===== config.mk =====
export PLATFORM = asap7
export DESIGN_NAME = chan_req_encoder
export DESIGN_NICKNAME = d
export VERILOG_FILES = /design/src/rtl/chan_req_encoder.sv
export SDC_FILE = /design/constraint.sdc
export NUM_CORES = 1
export LEC_CHECK = 0
export ABC_AREA = 1
export BUFFER_PORTS_ARGS = -buffer_cell BUFx3_ASAP7_75t_R
export CAP_MARGIN = 40
export CORE_MARGIN = 1.5
export CORE_UTILIZATION = 41
export CORNER = BC
export DETAILED_ROUTE_END_ITERATION = 8
export GPL_TIMING_DRIVEN = 0
export PLACE_DENSITY = 0.74
export SLEW_MARGIN = 20
export SYNTH_ARGS = -nofsm -noshare
export SYNTH_HDL_FRONTEND = slang
export SYNTH_SLANG_ARGS = --single-unit
export TNS_END_PERCENT = 20

===== constraint.sdc =====
# times in ps, capacitances in fF
create_clock -name clk -period 230 [get_ports clk]
set_clock_uncertainty 10 [all_clocks]
set_input_delay 23 -clock clk [delete_from_list [all_inputs] [get_ports clk]]
set_output_delay 23 -clock clk [all_outputs]
set_load 0.5 [all_outputs]

===== src/rtl/chan_req_encoder.sv =====
// Request-side driver for the 9-line channel interface.
// Queues channel requests, checks decoder acknowledges and retires them.
module chan_req_encoder #(
  parameter int GAP_CYCLES = 2,
  parameter int AGE_LIMIT  = 15
) (
  input  logic       clk,
  input  logic       rst,
  input  logic       Req_valid,
  input  logic [2:0] Req_Chan,
  output logic       Req_ready,
  input  logic       Ack,
  input  logic [3:0] Chan,
  output logic [8:0] I,
  output logic [7:0] Pending,
  output logic       Ack_err,
  output logic       Stall
);

  typedef enum logic [1:0] {
    IDLE,
    ASSERT,
    GAP
  } state_t;

  state_t     state_q, state_d;
  logic [7:0] p_q, p_d;
  logic [3:0] gap_q, gap_d;
  logic [7:0] age_q, age_d;
  logic       ack_err_q, ack_err_d;
  logic       stall_q, stall_d;

  logic       accept;
  logic       valid_ack;
  logic [2:0] top;

  always_comb begin
    top = 3'd0;
    for (int i = 0; i < 8; i++) begin
      if (p_q[i]) top = i[2:0];
    end
  end

  assign Req_ready = (p_q != 8'hFF) && !rst;
  assign accept    = Req_valid && Req_ready;
  assign valid_ack = (state_q == ASSERT) && Ack &&
                     (p_q != 8'h00) && (Chan == {1'b1, top});

  always_ff @(posedge clk) begin
    if (rst) begin
      state_q   <= IDLE;
      p_q       <= 8'h00;
      gap_q     <= 4'd0;
      age_q     <= 8'd0;
      ack_err_q <= 1'b0;
      stall_q   <= 1'b0;
    end else begin
      state_q   <= state_d;
      p_q       <= p_d;
      gap_q     <= gap_d;
      age_q     <= age_d;
      ack_err_q <= ack_err_d;
      stall_q   <= stall_d;
    end
  end

  always_comb begin
    state_d = state_q;
    case (state_q)
      IDLE: begin
        if ((p_q != 8'h00) || accept) state_d = ASSERT;
      end
      ASSERT: begin
        if (valid_ack) state_d = GAP;
      end
      GAP: begin
        if (gap_q == 4'd1) begin
          state_d = ((p_q != 8'h00) || accept) ? ASSERT : IDLE;
        end
      end
      default: state_d = IDLE;
    endcase
  end

  // Accept is applied after retire so a same-cycle re-request survives.
  always_comb begin
    p_d = p_q;
    if (valid_ack) p_d[top] = 1'b0;
    if (accept) p_d[Req_Chan] = 1'b1;

    gap_d = gap_q;
    if (valid_ack) begin
      gap_d = 4'(GAP_CYCLES);
    end else if (state_q == GAP && gap_q != 4'd0) begin
      gap_d = gap_q - 4'd1;
    end

    age_d = 8'd0;
    if (state_q == ASSERT && !valid_ack) begin
      age_d = (age_q == 8'hFF) ? age_q : age_q + 8'd1;
    end

    ack_err_d = Ack && !valid_ack;
    stall_d   = stall_q || (age_d == 8'(AGE_LIMIT));
  end

  always_comb begin
    I       = {state_q == ASSERT, ~p_q};
    Pending = p_q;
    Ack_err = ack_err_q;
    Stall   = stall_q;
  end

endmodule


### Word-level counts from Yosys, hierarchy flattened

Index checks and enable logic that the tools add are counted.

* word-level logic and storage cells: 69
* output and inout port bits: 20
* register bits after elaboration: 24
* input port bits: 11

* muxes and demuxes: 22
* bitwise operators: 4
* add/sub/neg operators: 2
* equality and inequality tests: 10
* reduce and logical (&&, ||, !) cells: 20
* $lt $le $gt $ge: 4

Operator list (number)
* 8-bit two-way mux: 4
* 3-bit two-way mux: 6
* 8-bit NOT: 2
* 1-bit logical AND: 10
* 2-bit two-way mux: 5
* 8-bit by 1-bit adder with 8-bit output (second input constant): 1
* 8-bit bitwise AND: 1
* 8-bit by 4-bit == test with 1-bit output (second input constant): 1
* 8-bit == test (second input constant): 1
* 3-bit by 4-bit less-than comparator with 1-bit output (second input constant): 2
* 8-bit inequality test (second input constant): 1
* 8-bit bitwise OR: 1
* 8-bit nonzero test: 1
* 1-bit demux with 3-bit select: 2
* 3-bit by 1-bit >= comparator with 1-bit output (second input constant): 2
* 2-bit one-hot mux with 3 select lines: 1
* 4-bit by 1-bit == test with 1-bit output (second input constant): 1
* 4-bit == test: 1
* 1-bit two-way mux: 4
* 2-bit inequality test (second input constant): 2
* 4-bit nonzero test: 1
* 4-bit by 1-bit subtractor with 4-bit output (second input constant): 1
* 3-bit AND reduction: 1
* 2-bit by 1-bit == test with 1-bit output (second input constant): 1
* other kinds (7): 9

### Longest topological paths before layout

Gate-level depths: netlist of run 1.

* word-level depth: 16
* mapped depth: 10
* gate-level depth less buffers: 10

### Worst setup path before layout of run 1

No wires, ideal clock.

* kind: register to register
* from: reg p_q[4] (netlist: Pending[4])
* to: reg age_q[6]
* arrival: 191.9 ps
* path slack: 13.0 ps
* period minus slack after synthesis: 217.0 ps
* cell stages (with the launch flop): 10
* data required time: 204.9 ps
* setup time: 15.1 ps
* path buffers: 0
* cell sequence: DFFHQNx1 > NAND2x1 > INVx1 > AND2x2 > XOR2x2 > NAND2x2 > NOR2x2 > AOI21x1 > AND2x4 > AND3x4

* cells in the longest elaborated chain, start to end: 9
* elaborated cells between the ends (all ways): 11
* classes of those cells: 1 x eq/ne; 5 x mux; 5 x reduce/logical

Ends and longest elaborated chain
* start: declaration: line 27 `logic [7:0] p_q, p_d;`
* start signal: assignment: line 59 `p_q <= p_d;`
* 3-bit two-way mux (4 in series): line 40 `if (p_q[i]) top = i[2:0];`
* 4-bit == test: line 47 `(p_q != 8'h00) && (Chan == {1'b1, top});`
* 1-bit logical AND *: line 47
* 1-bit logical NOT *: line 99 `if (state_q == ASSERT && !valid_ack) begin`
* 1-bit logical AND *: line 99
* 8-bit two-way mux *: line 99
* end signal: assignment: line 61 `age_q <= age_d;`
* end: declaration: line 29 `logic [7:0] age_q, age_d;`

Every way passes the cells marked *; elsewhere a longest branch is shown, timed or not.
A chain may end at the register's enable or synchronous reset.

### Worst setup path after layout of run 1

* from: reg p_q[4] (netlist: Pending[4])
* to: reg stall_q (netlist: Stall)

* cells in the longest elaborated chain, start to end: 11
* elaborated cells between the ends (all ways): 13
* classes of those cells: 2 x eq/ne; 5 x mux; 6 x reduce/logical

Ends and longest elaborated chain
* 3-bit two-way mux (4 in series): line 40
* 4-bit == test: line 47
* 1-bit logical AND *: line 47
* 1-bit logical NOT *: line 99
* 1-bit logical AND *: line 99
* 8-bit two-way mux *: line 99
* 8-bit by 4-bit == test with 1-bit output *: line 104 `stall_d = stall_q || (age_d == 8'(AGE_LIMIT));`
* 1-bit logical OR *: line 104
* end signal: assignment: line 63 `stall_q <= stall_d;`
* end: declaration: line 31 `logic stall_q, stall_d;`

Marks and branches as above.

==> results of run 1 <==
[through the flow]
stage / setup slack, ps / TNS, ps / instances / total power (uW)
after global routing: 0.877 / 0 / 275 / 328
after global placement: -0.617 / -0.617 / 264 / 243
after floorplan: 13.0 / 0 / 182 / 224
after CTS: 1.83 / 0 / 271 / 316
after detailed placement: -1.36 / -1.36 / 264 / 243
final: 8.54 / 0 / 275 / 320
[what timing repair did]
| item | in CTS | in global routing |
|---|---|---|
| cloned | 0 | 0 |
| resized for setup | 1 | 2 |
| hold buffers | 3 | 0 |
| endpoints found under the setup margin | 1 | 4 |
| setup buffers | 0 | 4 |
| pin swaps | 0 | 1 |
| hold endpoints to repair | 5 | 0 |
[worst min-delay path, delay by kind of cell]
family	cells	cell delay, ps
simple gates	3	28
buf+inv	1	11
[cell type report]
type / count / area [um2]
clock buffers: 4 / 0.335
fillers: 275 / 24.0
inverters: 34 / 1.60
multi-input cells: 122 / 13.0
repair buffers: 37 / 3.19
well taps: 52 / 1.52
plain buffers: 2 / 0.146
flip-flops and latches: 24 / 7.04
[sequential cells by signal, summed over array words and instances, names as in the netlist]
signal and flops:
Ack_err 1, age_q 8, state_q 2, Pending 8
gap_q 4, Stall 1
[Yosys cell counts, types with 4 or more instances]
| master | instances |
|---|---|
| INVx1 | 30 |
| DFFHQNx1 | 24 |
| NAND2x1 | 20 |
| NOR2x1 | 19 |
| AND3x1 | 14 |
| AOI21x1 | 13 |
| OA21x2 | 11 |
| AND2x2 | 7 |
| AO21x1 | 7 |
| OAI21x1 | 6 |
| XOR2x2 | 6 |
| NAND3x1 | 4 |
[report_power, final]
group	leakage [uW]	internal, uW	total, uW	switching [uW]
registers	0.00408	162	168	5.49
logic	0.0139	37.6	73.8	36.2
clock network	0.000217	28.3	78.3	50.0
total	0.0182	228	320	91.7
[routing by layer]
metal	part of all wire (%)	vias up
M7	0	-
M6	0	0
M5	3.3	0
M4	11	15
M3	47	72
M2	39	797
M1	-	656
[cells by family after synthesis]
family | count (synthesis) | share of synthesized area [%]
flip-flops | 24 | 32.2
AND/OR/NAND/NOR | 76 | 35.3
AO/OA/AOI/OAI | 39 | 19.2
XOR/XNOR | 7 | 5.23
buffers and inverters | 36 | 8.04
[final timing paths]
kind	end	cells past startpoint
setup / recovery	Stall	10
hold / removal	Pending[3]	4
setup reg to reg	Stall	10
hold reg to reg	Stall	1
==> impl_metrics.csv, run 1 <==
group,metric,value,unit
power_and_ir_drop,pwr_density_cell,11900,nW/um2
sta,tightest_slew,46.8,ps
layout,drive_gt1_share,38.1,%
sta,finalHoldViolCount,0,
synthesis,syn_nets,193,
global_route,grt_pass1_wl,658,um
synthesis,synth_seq_cells,24,
critical_path,startpoint,"Pending[4]",
layout,final_cell_mix,"BUFx3, INVx1, DFFHQNx1",
layout,diodes,0,
die,io-pin-count,31,
global_route,m3_usage,9.05,%
place,portBuffers,30,
synthesis,synth-main-ff-cell,"DFFHQNx1",
critical_path,critPathMaxStageDelay,55,ps
sta,fin_crit,221,ps
critical_path,r2r_setup_slack,9,ps
power_and_ir_drop,peakVddDrop,2.96,mV
detailed_routing,ant_nets,0,
detailed_routing,wl_per_cell,1.42,um
detailed_routing,via_per_inst,5.60,
critical_path,start_kind,"register",
die,fp.dieW,10.3,um
die,rows,26,
global_route,grt_max_degree,14,
critical_path,end_kind,"register",
die,core,50.8,um2
detailed_routing,drc,0,
layout,final_cell_area,26.8,um2
layout,postLayoutCoreUtil,52.8,%
global_route,grt_util_m2,9.59,%
die,start_util,42.8,%
run_status,outcome,"finished, final reports clean",
global_route,overflow,0,
critical_path,worst-endpoint-arrival,240,ps
clock_tree,clock_path_buffers,2,
synthesis,synth_seq_area_share,32.2,%
synthesis,async_reset_ff_share,0,%
synthesis,synth_cell_types,27,
critical_path,path_common_cell,"AOI21x1",
detailed_routing,wl_m3,183,um
critical_path,path_cells,"NAND2x1 -> INVx1 -> AND2x2 -> XOR2x2 -> NAND2x2 -> NOR2x2 -> AOI21x1 -> BUFx3 -> NAND3x1 -> AOI21x1",
detailed_routing,dr.pass1.iters,2,
synthesis,synth_top_area_share,32.2,%
sta,rsz0062_at_grt,"no",
clock_tree,insertion_delay,37,ps
clock_tree,cts_tree,"built",
detailed_routing,num_vias,1540,
sta,max_freq,4520,MHz
hold_path,hp-start,"Req_Chan[1]",
clock_tree,h-tree-depth,1,
sta,whs,0.982,ps
clock_tree,cts_root_buf,"BUFx2",
layout,fin_nets,235,
place,place_congestion,0.528,
synthesis,synth_area_leader_cell,"DFFHQNx1",
job,max_cap_viol_count,0,
global_route,grt_pass1_vias,1525,
die,die-area,106,um2
detailed_routing,m2_length,151,um
sta,slew_viol_final,0,
global_route,grt.busiest_layer,"M2",
synthesis,yosys-top-cells-area,"DFFHQNx1, NAND2x1, NOR2x1",
global_route,grt_usage,4.65,%
synthesis,syn_avg_cell_area,0.120,um2
clock_tree,clk_pin_slew,31,ps
critical_path,critPathBufInv,2,
power_and_ir_drop,cellLeakagePower,0.0182,uW
clock_tree,cts_sinks,24,
place,dp_hpwl,326,um
synthesis,netlist_area,21.8,um2
critical_path,slowest_stage,"DFFHQNx2",
synthesis,synthCells,182,
die,fp.dieH,10.3,um
hold_path,hold_path.class,"primary input to register",
clock_tree,cts_made_buffers,3,
sta,min_period_over_period,96.3,%
layout,area_growth,23.4,%
detailed_routing,route.m4.wl,42,um
synthesis,yosysWarnings,1,
detailed_routing,drt_iter0_markers,17,
sta,max-slew-margin-rel,85.4,%
detailed_routing,drt-total-wl,390,um
layout,final_common_cell,"BUFx3",
sta,setup_viol,0,
global_route,m4_usage,2.38,%
critical_path,crit_family,"simple AND/OR/NAND/NOR gates",
critical_path,crit_path_max_fanout,6,
critical_path,crit_type,"register to register",
critical_path,timing.rr.start,"Pending[4]",
critical_path,critPathRequiredTime,248,ps
place,place_area,25.9,um2
(Power assumes the default switching activity.)
==> inputs of run 2 (changes only) <==
Clock period 230 ps to 220 ps, I/O delays scaled along.
==> impl_metrics.csv, run 2 (synthesized netlist as in run 1, its figures left out) <==
group,metric,value,unit
critical_path,worst-endpoint-arrival,231,ps
global_route,grt_util_m2,9.66,%
die,start_util,42.8,%
critical_path,crit_type,"register to register",
place,place_congestion,0.528,
place,portBuffers,30,
critical_path,start_kind,"register",
critical_path,startpoint,"Pending[1]",
die,fp.dieH,10.3,um
sta,slew_viol_final,0,
critical_path,crit_path_max_fanout,5,
hold_path,hp-start,"Req_Chan[0]",
sta,rsz0062_at_grt,"yes",
die,die-area,106,um2
hold_path,min_path_cells,3,
detailed_routing,dr.pass1.iters,3,
detailed_routing,drt-total-wl,409,um
layout,postLayoutCoreUtil,56.3,%
critical_path,rr_endpoint,"Pending[2]",
sta,whs,2.31,ps
clock_tree,cts_made_buffers,3,
clock_tree,cts_tree,"built",
power_and_ir_drop,pwr_density_cell,12200,nW/um2
global_route,grt_pass1_vias,1540,
die,rows,26,
die,fp.dieW,10.3,um
run_status,outcome,"finished, final reports clean",
clock_tree,clock_path_buffers,2,
power_and_ir_drop,p_total,348,uW
layout,fillerInstances,277,
clock_tree,h-tree-depth,1,
hold_path,hold_path.class,"primary input to register",
global_route,grt_usage,4.71,%
clock_tree,cts_root_buf,"BUFx2",
critical_path,timing.rr.start,"Pending[1]",
sta,min_period_over_period,97.6,%
clock_tree,clk_pin_slew,31,ps
critical_path,critPathRequiredTime,237,ps
detailed_routing,num_vias,1609,
layout,diodes,0,
die,io-pin-count,31,
clock_tree,cts_sinks,24,
sta,finalHoldViolCount,0,
layout,area_growth,31.4,%
place,dp_hpwl,326,um
layout,final_cell_mix,"BUFx3, INVx1, DFFHQNx1, NOR2x1, NAND2x1",
power_and_ir_drop,peakVddDrop,3.37,mV
sta,max_freq,4660,MHz
detailed_routing,via_per_inst,5.59,
critical_path,rr_worst_depth,9,
die,core,50.8,um2
clock_tree,insertion_delay,37,ps
detailed_routing,drt_iter0_markers,3,
detailed_routing,drc,0,
layout,final_common_cell,"BUFx3",
sta,tightest_slew,47.4,ps
sta,setup_viol,0,
hold_path,hold_path_end,"Pending[5]",
job,max_cap_viol_count,0,
global_route,grt_max_degree,14,
detailed_routing,ant_nets,0,
power_and_ir_drop,cellLeakagePower,0.0202,uW
sta,fin_crit,215,ps
layout,fin_nets,248,
sta,max-slew-margin-rel,85.2,%
critical_path,end_kind,"register",
global_route,grt.busiest_layer,"M2",
detailed_routing,wl_per_cell,1.42,um
global_route,overflow,0,
global_route,grt_pass1_wl,667,um
layout,drive_gt1_share,44.9,%
global_route,m3_usage,9.31,%
global_route,m4_usage,2.31,%
critical_path,r2r_setup_slack,5,ps
[run 2: layer usage]
layer,vias up,wire length [um]
M1,680,-
M2,850,159
M3,64,198
M4,15,37
M5,0,13
M6,0,0
M7,-,0
[run 2: cell type report]
class,instances,area [um2],area share (%)
repair buffers,50,4.36,15.3
flip-flops and latches,24,7.09,24.8
plain buffers,2,0.146,0.510
well taps,52,1.52,5.31
clock buffers,4,0.335,1.17
inverters,34,1.60,5.61
multi-input cells,122,13.5,47.3
[run 2: worst max path at each step]
stage | cells after the start | to | slack (ps)
detailed placement | 8 | age_q[6] | -11
floorplan | 9 | age_q[6] | 3
global placement | 8 | age_q[6] | -11
finish | 9 | Pending[2] | 5
CTS | 10 | Stall | -0.9
global route | 9 | Pending[2] | -2
[run 2: repair_timing]
item / CTS / global route
setup buffers: 2 / 13
pin swaps: 1 / 12
endpoints found under the setup margin: 8 / 16
hold buffers: 3 / 2
resized for setup: 4 / 9
endpoints found under the hold margin: 5 / 3
[run 2: through the flow]
step	setup TNS, ps	cells	instance area, um2	worst slack [ps]
6_report	0	288	28.6	5.26
5_1_grt	-9.39	288	28.6	-2.18
4_1_cts	-1.23	273	26.8	-0.856
3_5_place_dp	-37.7	264	25.9	-11.4
3_3_place_gp	-33.8	264	25.9	-10.6
2_1_floorplan	0	182	21.8	3.04
[run 2: critical path, cell delays in order, from the launching register on]
cell and delay [ps]:
DFFHQNx2 54, INVx4 10, AO21x1 15, AOI21x1 10, OAI21x1 21, XOR2x2 33, NOR2x2 15, NAND2x2 16
OAI21x1 9, AOI21x1 9
[run 2: where the power goes]
group	internal [uW]	switching [uW]	leakage, uW
Sequential	170	5.13	0.00421
Clock	29.6	52.7	0.000217
Combinational	47.8	42.4	0.0158
Total	247	100	0.0202
==> inputs of run 3 (changes only) <==
Settings changed: CORE_UTILIZATION 41 to 25, CTS_BUF_LIST set to BUFx8_ASAP7_75t_R, PLACE_DENSITY 0.74 to 0.55.
==> impl_metrics.csv, run 3 (synthesized netlist as in run 1, its figures left out) <==
group,metric,value,unit
run_status,outcome,"finished, final reports clean",
global_route,grt_pass1_wl,681,um
detailed_routing,dr.pass1.iters,2,
critical_path,path_cells,"NAND2x1 -> INVx1 -> AND2x2 -> XOR2x2 -> NAND2x2 -> NOR2x2 -> NAND2x1 -> NAND2x1 -> NOR2x1 -> AO21x2",
layout,drive_gt1_share,41.6,%
die,fp.dieH,12.3,um
place,dp_hpwl,335,um
die,fp.dieW,12.3,um
sta,tightest_slew,47.8,ps
hold_path,hold_path.class,"primary input to register",
layout,fillerInstances,407,
critical_path,end_kind,"register",
critical_path,critPathRequiredTime,242,ps
sta,min_period_over_period,97.4,%
clock_tree,cts_made_buffers,3,
clock_tree,clk_pin_slew,13,ps
critical_path,crit_path_max_fanout,4,
die,die-area,152,um2
job,max_cap_viol_count,0,
detailed_routing,drt-total-wl,419,um
clock_tree,cts_tree,"built",
critical_path,crit_type,"register to register",
detailed_routing,drc,0,
hold_path,hp-start,"Req_Chan[2]",
sta,fin_crit,214,ps
global_route,grt_usage,3.45,%
critical_path,r2r_setup_slack,6,ps
layout,diodes,0,
layout,area_growth,31.0,%
sta,max_freq,4670,MHz
hold_path,min_path_cells,4,
clock_tree,insertion_delay,35,ps
place,portBuffers,30,
clock_tree,cts_root_buf,"BUFx8",
place,place_area,26.4,um2
layout,final_cell_mix,"BUFx3, INVx1, NAND2x1",
critical_path,rr_endpoint,"Pending[7]",
clock_tree,clock_path_buffers,2,
critical_path,timing.rr.start,"Pending[4]",
detailed_routing,ant_nets,0,
power_and_ir_drop,p_total,374,uW
layout,final_cell_area,28.5,um2
critical_path,rr_worst_depth,10,
place,place_congestion,0.505,
sta,finalHoldViolCount,0,
critical_path,critPathMaxStageDelay,48,ps
layout,postLayoutCoreUtil,33.4,%
sta,setup_viol,0,
clock_tree,h-tree-depth,1,
hold_path,hold_path_end,"Pending[6]",
sta,slew_viol_final,0,
critical_path,slowest_stage,"DFFHQNx2",
global_route,grt_max_degree,13,
layout,fin_cells,301,
power_and_ir_drop,pwr_density_cell,13100,nW/um2
power_and_ir_drop,cellLeakagePower,0.0199,uW
sta,rsz0062_at_grt,"yes",
place,post-place-cells,280,
detailed_routing,wl_per_cell,1.39,um
clock_tree,cts_sinks,24,
sta,max-slew-margin-rel,85.1,%
detailed_routing,via_per_inst,5.39,
die,start_util,25.5,%
detailed_routing,num_vias,1623,
die,core,85.3,um2
layout,fin_nets,246,
die,rows,34,
critical_path,crit_family,"simple AND/OR/NAND/NOR gates",
critical_path,critPathBufInv,1,
global_route,overflow,0,
detailed_routing,drt_iter0_markers,5,
global_route,grt_pass1_vias,1460,
critical_path,start_kind,"register",
layout,final_common_cell,"BUFx3",
critical_path,worst-endpoint-arrival,236,ps
power_and_ir_drop,peakVddDrop,3.89,mV
critical_path,path_common_cell,"NAND2x1",
die,io-pin-count,31,
run 3: cell types whose count changed in the layout (fill, tap and decap cells not counted), moves of 3 or more:
cell	before	now
BUFx2	10	5
BUFx8	0	3
NAND2x1	17	20
NAND2x2	5	2
run 3: final cells by class:
class	instances	area, um2	area share, %
buffer	2	0.146	0.512
sequential	24	7.07	24.8
multi-input combinational	122	13.0	45.7
timing repair buffer	48	4.16	14.6
clock buffer	3	0.525	1.84
tap	68	1.98	6.96
inverter	34	1.60	5.63
run 3: worst min-delay path, cell delays in order:
cell	delay, ps
BUFx3	11
AND3x1	12
NAND2x1	8
AOI21x1	7
run 3: timing repair:
item / CTS / global route
hold buffers: 3 / 0
hold endpoints to repair: 5 / 0
resized for setup: 2 / 3
setup buffers: 3 / 12
endpoints found under the setup margin: 5 / 8
pin swaps: 1 / 2
run 3: where the power goes:
part           internal, uW  switching [uW]  total, uW
Sequential              171            5.49        176
Combinational          44.2            39.9       84.1
Clock                  62.2            51.7        114
run 3: how the worst max path moves through the flow:
stage | startpoint | endpoint | slack (ps) | depth (start not counted)
4_1_cts | Pending[4] | Pending[7] | 0.07 | 10
3_3_place_gp | Pending[7] | age_q[6] | -12 | 8
3_5_place_dp | Pending[4] | age_q[6] | -11 | 9
2_1_floorplan | Pending[4] | age_q[6] | 3 | 9
5_1_grt | Pending[1] | Pending[0] | -1 | 9
6_report | Pending[4] | Pending[7] | 6 | 10
run 3: routing by layer:
layer / track usage [%] / part of all wire [%] / up-vias / routed length (um)
M6: 0 / 0 / 0 / 0
M1: - / - / 677 / -
M3: 6.28 / 44 / 71 / 186
M5: 0.813 / 1.9 / 0 / 8
M4: 2.29 / 11 / 10 / 47
M2: 7.57 / 42 / 865 / 176
M7: 0 / 0 / - / 0
run 3: metrics by stage:
step                hold WS (ps)  setup WS [ps]  setup TNS [ps]
floorplan                   12.0           3.04               0
global placement            25.4          -12.1           -42.3
detailed placement          25.6          -10.9           -37.4
CTS                         3.87         0.0732               0
global route                4.93          -1.41           -2.58
finish                      4.38           5.77               0
